<file path="config.mk">
export PLATFORM = ihp-sg13g2
export DESIGN_NAME = fetch_stage
export DESIGN_NICKNAME = d
export VERILOG_FILES = /design/src/rtl/fetch_stage.sv
export SDC_FILE = /design/constraint.sdc
export NUM_CORES = 1
export LEC_CHECK = 0
export BUFFER_PORTS_ARGS = -buffer_cell sg13g2_buf_2
export CAP_MARGIN = 20
export CORE_AREA = 20 20 188 191
export DETAILED_ROUTE_END_ITERATION = 7
export DIE_AREA = 0 0 208 211
export PLACE_DENSITY = 0.71
export SYNTH_ARGS = -nofsm -noshare
export SYNTH_HDL_FRONTEND = slang
export SYNTH_SLANG_ARGS = --single-unit
</file>
<file path="constraint.sdc">
create_clock -name clk -period 3.3 [get_ports clk]
set_clock_uncertainty 0.1 [all_clocks]
set_input_delay 0.66 -clock clk [delete_from_list [all_inputs] [get_ports clk]]
set_output_delay 0.66 -clock clk [all_outputs]
set_load 0.05 [all_outputs]
</file>
<file path="src/rtl/fetch_stage.sv">
// Instruction fetch stage with IF/ID pipeline register and decode field slicing.
// Optional performance counters are built only when FETCH_PERF_EN is defined.
module fetch_stage #(
   parameter logic [31:0] RESET_PC = 32'h0000_0000
) (
   input  logic        clk,
   input  logic        reset,
   input  logic        stall,
   input  logic        flush,
   input  logic        redirect,
   input  logic [31:0] redirect_pc,
   output logic [31:0] imem_addr,
   input  logic [31:0] imem_data,
   output logic        id_valid,
   output logic [31:0] id_instr,
   output logic [31:0] id_pc,
   output logic [31:0] id_pc_plus1,
   output logic [5:0]  id_opcode,
   output logic [3:0]  id_rd,
   output logic [3:0]  id_rs,
   output logic [3:0]  id_rt,
   output logic [13:0] id_imm,
   output logic [31:0] perf_fetched,
   output logic [31:0] perf_stalls
);

   typedef enum logic {
      ST_RESET = 1'b0,
      ST_RUN   = 1'b1
   } run_state_t;

   typedef enum logic [2:0] {
      ACT_IDLE,
      ACT_REDIRECT,
      ACT_HOLD,
      ACT_HOLD_FLUSH,
      ACT_FLUSH,
      ACT_FETCH
   } action_t;

   run_state_t  run_state;
   action_t     action;

   logic [31:0] pc_q,        pc_d;
   logic        valid_q,     valid_d;
   logic [31:0] instr_q,     instr_d;
   logic [31:0] id_pc_q,     id_pc_d;
   logic [31:0] id_pc_p1_q,  id_pc_p1_d;
   logic [31:0] pc_plus1;
   logic        load_valid;
   logic        stall_cycle;

   // Run control follows reset directly so the first fetch happens in the
   // very first cycle after reset is released.
   assign run_state = reset ? ST_RESET : ST_RUN;
   assign pc_plus1  = pc_q + 32'd1;

   always_comb begin
      action = ACT_IDLE;
      case (run_state)
         ST_RESET: action = ACT_IDLE;
         ST_RUN: begin
            if (redirect)
               action = ACT_REDIRECT;
            else if (stall && flush)
               action = ACT_HOLD_FLUSH;
            else if (stall)
               action = ACT_HOLD;
            else if (flush)
               action = ACT_FLUSH;
            else
               action = ACT_FETCH;
         end
         default: action = ACT_IDLE;
      endcase
   end

   always_comb begin
      pc_d       = pc_q;
      valid_d    = valid_q;
      instr_d    = instr_q;
      id_pc_d    = id_pc_q;
      id_pc_p1_d = id_pc_p1_q;
      case (action)
         ACT_REDIRECT: begin
            pc_d       = redirect_pc;
            valid_d    = 1'b0;
            instr_d    = 32'h0;
            id_pc_d    = 32'h0;
            id_pc_p1_d = 32'h0;
         end
         ACT_HOLD_FLUSH: begin
            valid_d    = 1'b0;
            instr_d    = 32'h0;
            id_pc_d    = 32'h0;
            id_pc_p1_d = 32'h0;
         end
         ACT_FLUSH: begin
            pc_d       = pc_plus1;
            valid_d    = 1'b0;
            instr_d    = 32'h0;
            id_pc_d    = 32'h0;
            id_pc_p1_d = 32'h0;
         end
         ACT_FETCH: begin
            pc_d       = pc_plus1;
            valid_d    = 1'b1;
            instr_d    = imem_data;
            id_pc_d    = pc_q;
            id_pc_p1_d = pc_plus1;
         end
         default: ;
      endcase
   end

   always_ff @(posedge clk) begin
      if (reset) begin
         pc_q       <= RESET_PC;
         valid_q    <= 1'b0;
         instr_q    <= 32'h0;
         id_pc_q    <= 32'h0;
         id_pc_p1_q <= 32'h0;
      end else begin
         pc_q       <= pc_d;
         valid_q    <= valid_d;
         instr_q    <= instr_d;
         id_pc_q    <= id_pc_d;
         id_pc_p1_q <= id_pc_p1_d;
      end
   end

   assign load_valid  = (action == ACT_FETCH);
   assign stall_cycle = (action == ACT_HOLD) || (action == ACT_HOLD_FLUSH);

`ifdef FETCH_PERF_EN
   logic [31:0] fetched_q, fetched_d;
   logic [31:0] stalls_q,  stalls_d;

   // Saturating counters: stick at all-ones rather than wrapping.
   always_comb begin
      fetched_d = fetched_q;
      stalls_d  = stalls_q;
      if (load_valid && (fetched_q != 32'hFFFF_FFFF))
         fetched_d = fetched_q + 32'd1;
      if (stall_cycle && (stalls_q != 32'hFFFF_FFFF))
         stalls_d = stalls_q + 32'd1;
   end

   always_ff @(posedge clk) begin
      if (reset) begin
         fetched_q <= 32'h0;
         stalls_q  <= 32'h0;
      end else begin
         fetched_q <= fetched_d;
         stalls_q  <= stalls_d;
      end
   end

   assign perf_fetched = fetched_q;
   assign perf_stalls  = stalls_q;
`else
   logic unused_perf;
   assign unused_perf  = load_valid ^ stall_cycle;
   assign perf_fetched = 32'h0;
   assign perf_stalls  = 32'h0;
`endif

   assign imem_addr   = pc_q;
   assign id_valid    = valid_q;
   assign id_instr    = instr_q;
   assign id_pc       = id_pc_q;
   assign id_pc_plus1 = id_pc_p1_q;
   assign id_opcode   = instr_q[31:26];
   assign id_rd       = instr_q[25:22];
   assign id_rs       = instr_q[21:18];
   assign id_rt       = instr_q[17:14];
   assign id_imm      = instr_q[13:0];

endmodule
</file>
======== After elaboration in Yosys (flattened, before gate mapping) ========
Cells that the tools add are included.
word-level totals
  word-level logic and storage cells ...... 26
  bits in registers ....................... 129
  latch bits .............................. 0
  memory bits (writable) .................. 0
  memories ................................ 0
  bits in read-only memories .............. 0
operators by class
  div/mod/pow operators ................... 0
  reduce and logical (&&, ||, !) cells .... 5
  equality and inequality tests ........... 4
  shifts and indexed selects .............. 0
  add/sub/neg operators ................... 1
  muxes and demuxes ....................... 11
  order comparisons ....................... 0
  multiply operators ...................... 0
  bitwise operators ....................... 0
operators by type and width
  kind                   count
  $pmux 32 s2            4
  $add 32x1->32 const B  1
  $mux 3                 3
  $eq 3x3->1 const B     2
  $pmux 3 s2             1
  $reduce_bool 2->1      2
  $eq 3x1->1 const B     1
  $eq 3x2->1 const B     1
  $reduce_or 3->1        1
  $mux 1                 2
  $pmux 1 s2             1
  $reduce_or 2->1        1
  $logic_and 1x1->1      1

======== Longest topological paths before layout ========
  word-level depth ........................ 8
  gate-level depth with buffers ........... 9

======== Worst setup path after synthesis ========
Ideal clock, no wire load.
  path type ............................... input to register
  start ................................... input port stall
  end ..................................... register pc_q[29], in the netlist imem_addr[29]
  setup time .............................. 129 ps
  arrival ................................. 1,412 ps
  stages on the path ...................... 7
  slack ................................... 1,659 ps
  required time ........................... 3,071 ps
  path through ............................ buf_2 > inv_1 > buf_1 > nand2_1 > nor4_1 > mux2_1 > nor3_1
between the ends
  cells in the longest elaborated chain, start to end .. 7
  elaborated cells on any way between the ends .. 11
  classes of those cells .................. eq/ne: 3; mux: 5; reduce/logical: 3
ends and longest elaborated chain
  element                                                  line    text
  start: declaration                                       8       input logic stall,
  $mux 3 / $logic_and 1x1->1 (equally long branches)       67, 65
  $mux 3 (*)                                               65      else if (stall && flush)
  $mux 3 (*)                                               63      if (redirect)
  $pmux 3 s2 (*)                                           60      case (run_state)
  $eq 3x3->1                                               84      case (action)
  $reduce_or 2->1 (no line)                                n/a
  $pmux 32 s2 / $reduce_bool 2->1 (equally long branches)  n/a
  end signal: assignment                                   124     pc_q <= pc_d;
  end: declaration                                         44      logic [31:0] pc_q, pc_d;
Mark *: on every way between the ends. The rest lies on a longest branch, timed or not.
A chain may end at the register's enable or synchronous reset.

======== Worst setup path in the final report ========
  start ................................... register pc_q[0], in the netlist imem_addr[0]
  end ..................................... register pc_q[28], in the netlist imem_addr[28]
between the ends
  cells in the longest elaborated chain, start to end .. 2
ends and longest elaborated chain
  element        line  text
  $add 32x1->32  56    assign pc_plus1 = pc_q + 32'd1;
  $pmux 32 s2    84
No other way between the ends.

==> impl_metrics.py <==
metrics = {
    "yosys": {
        "syn_area_sq_um": 12400,
        "synth_compound_area_share_pct": 12.8,
        "ys_seq_area_share_pct": 50.9,
        "synth.avg_cell_area_sq_um": 15.9,
        "netlist_instances": 779,
        "ys_top_cells_by_area": "dfrbpq_1 51%, buf_1 8.4%, nor2_1 6.3%",
        "synthXorXnorAreaFrac_pct": 4.33,
        "yosys_warnings": 1,
        "synth_top_cell_area_share_pct": 50.9,
        "synth_seq_cells": 129,
        "synth-simple-area-share_pct": 18.4,
        "synth_cell_type_count": 36,
        "synthMuxAreaShare_pct": 0.585,
        "synth_comb_area_leader": "simple AND/OR/NAND/NOR gates",
        "synth_top_area_cell": "dfrbpq_1",
        "synthFlopType": "dfrbpq_1",
    },
    "global_route": {
        "grt_pass1_wl_um": 46800,
        "grt_start_max_net_pins": 17,
        "grt_usage_pct": 9.58,
        "grt_pass1_vias": 6404,
        "antenna_found_initial": 0,
        "grt.overflow.total": 0,
    },
    "cts": {
        "clk_path_buf_depth": 3,
        "ctsResizeCount": 0,
        "root_buffer": "buf_8",
        "cts_setup_buffers": 0,
        "clkSinkCount": 129,
        "postCtsHoldBufs": 0,
        "cts_tree": "done",
        "cts_max_level": 5,
        "clock_latency_ps": 370,
        "cts-buffers-inserted": 49,
        "clkSlewWorstSetupHoldPaths_ps": 20,
    },
    "sta": {
        "setup_tns_ps": 0,
        "fin_crit_sh_pct": 60.3,
        "slew-limit-headroom_pct": 79.5,
        "drv_fanout": 1,
        "setup_viol": 0,
        "tightestPinTransition_ps": 513,
        "hold_viol": 0,
        "fmax_mhz": 503,
        "grt_setup_unrepaired": "no",
        "maxSlewViolCount": 0,
        "final.min_clock_period_ps": 1990,
    },
    "die": {
        "ios": 294,
        "num_rows": 44,
        "die_y_um": 211,
        "die_w_um": 208,
        "num_tap_cells": 0,
        "die_area_sq_um": 43900,
        "initial_utilization_pct": 44.6,
        "core_sq_um": 27900,
    },
    "min_path": {
        "hold_path_end": "id_valid$_SDFFE_PP0P_",
        "holdPathStages": 2,
        "holdCritStartpoint": "id_valid$_SDFFE_PP0P_",
        "hold_class": "flip-flop to flip-flop",
    },
    "setup_path": {
        "cp_slowest_stage_delay_ps": 330,
        "critPathBufInv": 2,
        "crit_path_start": "imem_addr[0]$_SDFFE_PP0P_",
        "crit_type": "flip-flop to flip-flop",
        "end_kind": "flip-flop",
        "rr_worst_depth": 7,
        "crit_path_start_kind": "flip-flop",
        "r2r_end": "imem_addr[28]$_SDFFE_PP0P_",
        "arrival_ps": 2130,
        "crit_family": "simple AND/OR/NAND/NOR gates",
        "worstPathMaxFanout": 6,
        "crit_required_ps": 3450,
        "crit_path_frequent_cell": "buf_1",
        "ff2ff_setup_slack_ps": 1310,
        "r2r-start": "imem_addr[0]$_SDFFE_PP0P_",
        "cp_slowest_cell": "nor4_2",
        "worstPathCellList": "buf_1 -> nand3_1 -> nor4_2 -> and3_1 -> buf_1 -> mux2_1 -> nand2b_1",
    },
    "final_layout": {
        "final_layout_size_suffix_gt1_share_pct": 25.1,
        "final_cell_mix": "229 x buf_2, 129 x dfrbpq_1, 129 x tiehi",
        "area_delta_synth_final_pct": 31.9,
        "nNetsFinal": 1212,
        "insertedDiodeCount": 0,
        "final_common_cell": "buf_2",
        "fin_area_sq_um": 16400,
    },
    "outcome": {
        "status": "finished with violations",
        "violations": "fanout limit",
    },
    "pwr": {
        "p_leak_nw": 810,
        "powerDensity_nw_per_um2": 278,
        "vdd_drop_max_mv": 5.15,
        "p_total_mw": 4.55,
    },
    "placement": {
        "dpl_cell_area_sq_um": 14900,
        "dp_hpwl_um": 26100,
        "numPortBuffers": 229,
        "gp_congestion": 0.581,
    },
    "routing": {
        "drt_first_pass_iters": 4,
        "route.detailed.drc": 0,
        "detail_route.wl_per_cell_um": 28.0,
        "drt_iter0_drc": 306,
        "routed_wl_um": 32000,
        "wl_metal2_um": 16700,
        "routed-wl-metal4_um": 640,
        "vias": 6041,
        "ant_nets": 0,
        "wl_metal3_um": 14600,
        "via_per_inst": 5.29,
    },
    "run": {
        "drv_cap": 0,
    },
}
where the power goes:
part	internal, mW	switching (mW)	total [mW]
clock	1.43	0.575	2.01
sequential	2.16	0.0362	2.20
combinational	0.0831	0.258	0.341
cell type report:
type                       instances  area [sq um]
clock buffer                      49          1500
clock inverter                     1          5.44
fill                            1514         11500
inverter                          14          81.6
multi-input combinational        458          4480
sequential                       129          6320
tie                              193          1400
timing repair buffer             298          2580
through the flow:
stage	utilization (%)	worst slack, ps	hold WS [ps]	std cells
finish	58.8	1310	204	1142
global route	58.8	1170	223	1142
CTS	58.8	1320	207	1142
detailed placement	53.3	970	201	1092
global placement	53.3	1020	200	1092
floorplan	-	1660	311	970
state kept, by name (all words and copies together), names as in the netlist:
signal and flops:
id_instr 32, id_pc 32, id_pc_plus1 32, imem_addr 32, id_valid 1
layer usage:
layer / vias up / share of wire, % / global-route usage [%]
Metal2: 2746 / 52 / 23.4
Metal1: 3205 / - / -
Metal3: 90 / 46 / 15.6
Metal4: 0 / 2.0 / 0
Metal5: - / 0 / 0
synth_stat cells (all sizes together) (2+ instances only):
cell type  count
dfrbpq       129
a221oi         4
xor2          12
nor2         108
mux2           4
nor2b          5
buf          176
xnor2         25
or2            3
nand2         33
nand2b         2
and4           5
nor4          10
a21o           3
and2           9
nor3          39
a21oi         44
and3           8
a22oi         67
nand4         17
o21ai         40
nand3         16
inv           14
or3            2
worst max-delay path by stage:
stage | endpoint | cells past startpoint
2_1_floorplan | imem_addr[29]$_SDFFE_PP0P_ | 7
3_3_place_gp | imem_addr[23]$_SDFFE_PP0P_ | 7
3_5_place_dp | imem_addr[23]$_SDFFE_PP0P_ | 7
4_1_cts | imem_addr[28]$_SDFFE_PP0P_ | 7
5_1_grt | imem_addr[29]$_SDFFE_PP0P_ | 6
6_report | imem_addr[28]$_SDFFE_PP0P_ | 7
worst reg2reg max path, stage delays in order, from the launching register on:
cell and delay (ps):
dfrbpq_1 240, buf_1 160, nand3_1 290, nor4_2 330, and3_1 280, buf_1 200
mux2_1 200, nand2b_1 80
cells by family after synthesis:
family	Yosys count
buffers and inverters	190
flip-flops	129
AO/OA/AOI/OAI	158
other	2
XOR/XNOR	37
AND/OR/NAND/NOR	259
multiplexers	4
No activity file was read; power rests on OpenSTA's default activity.
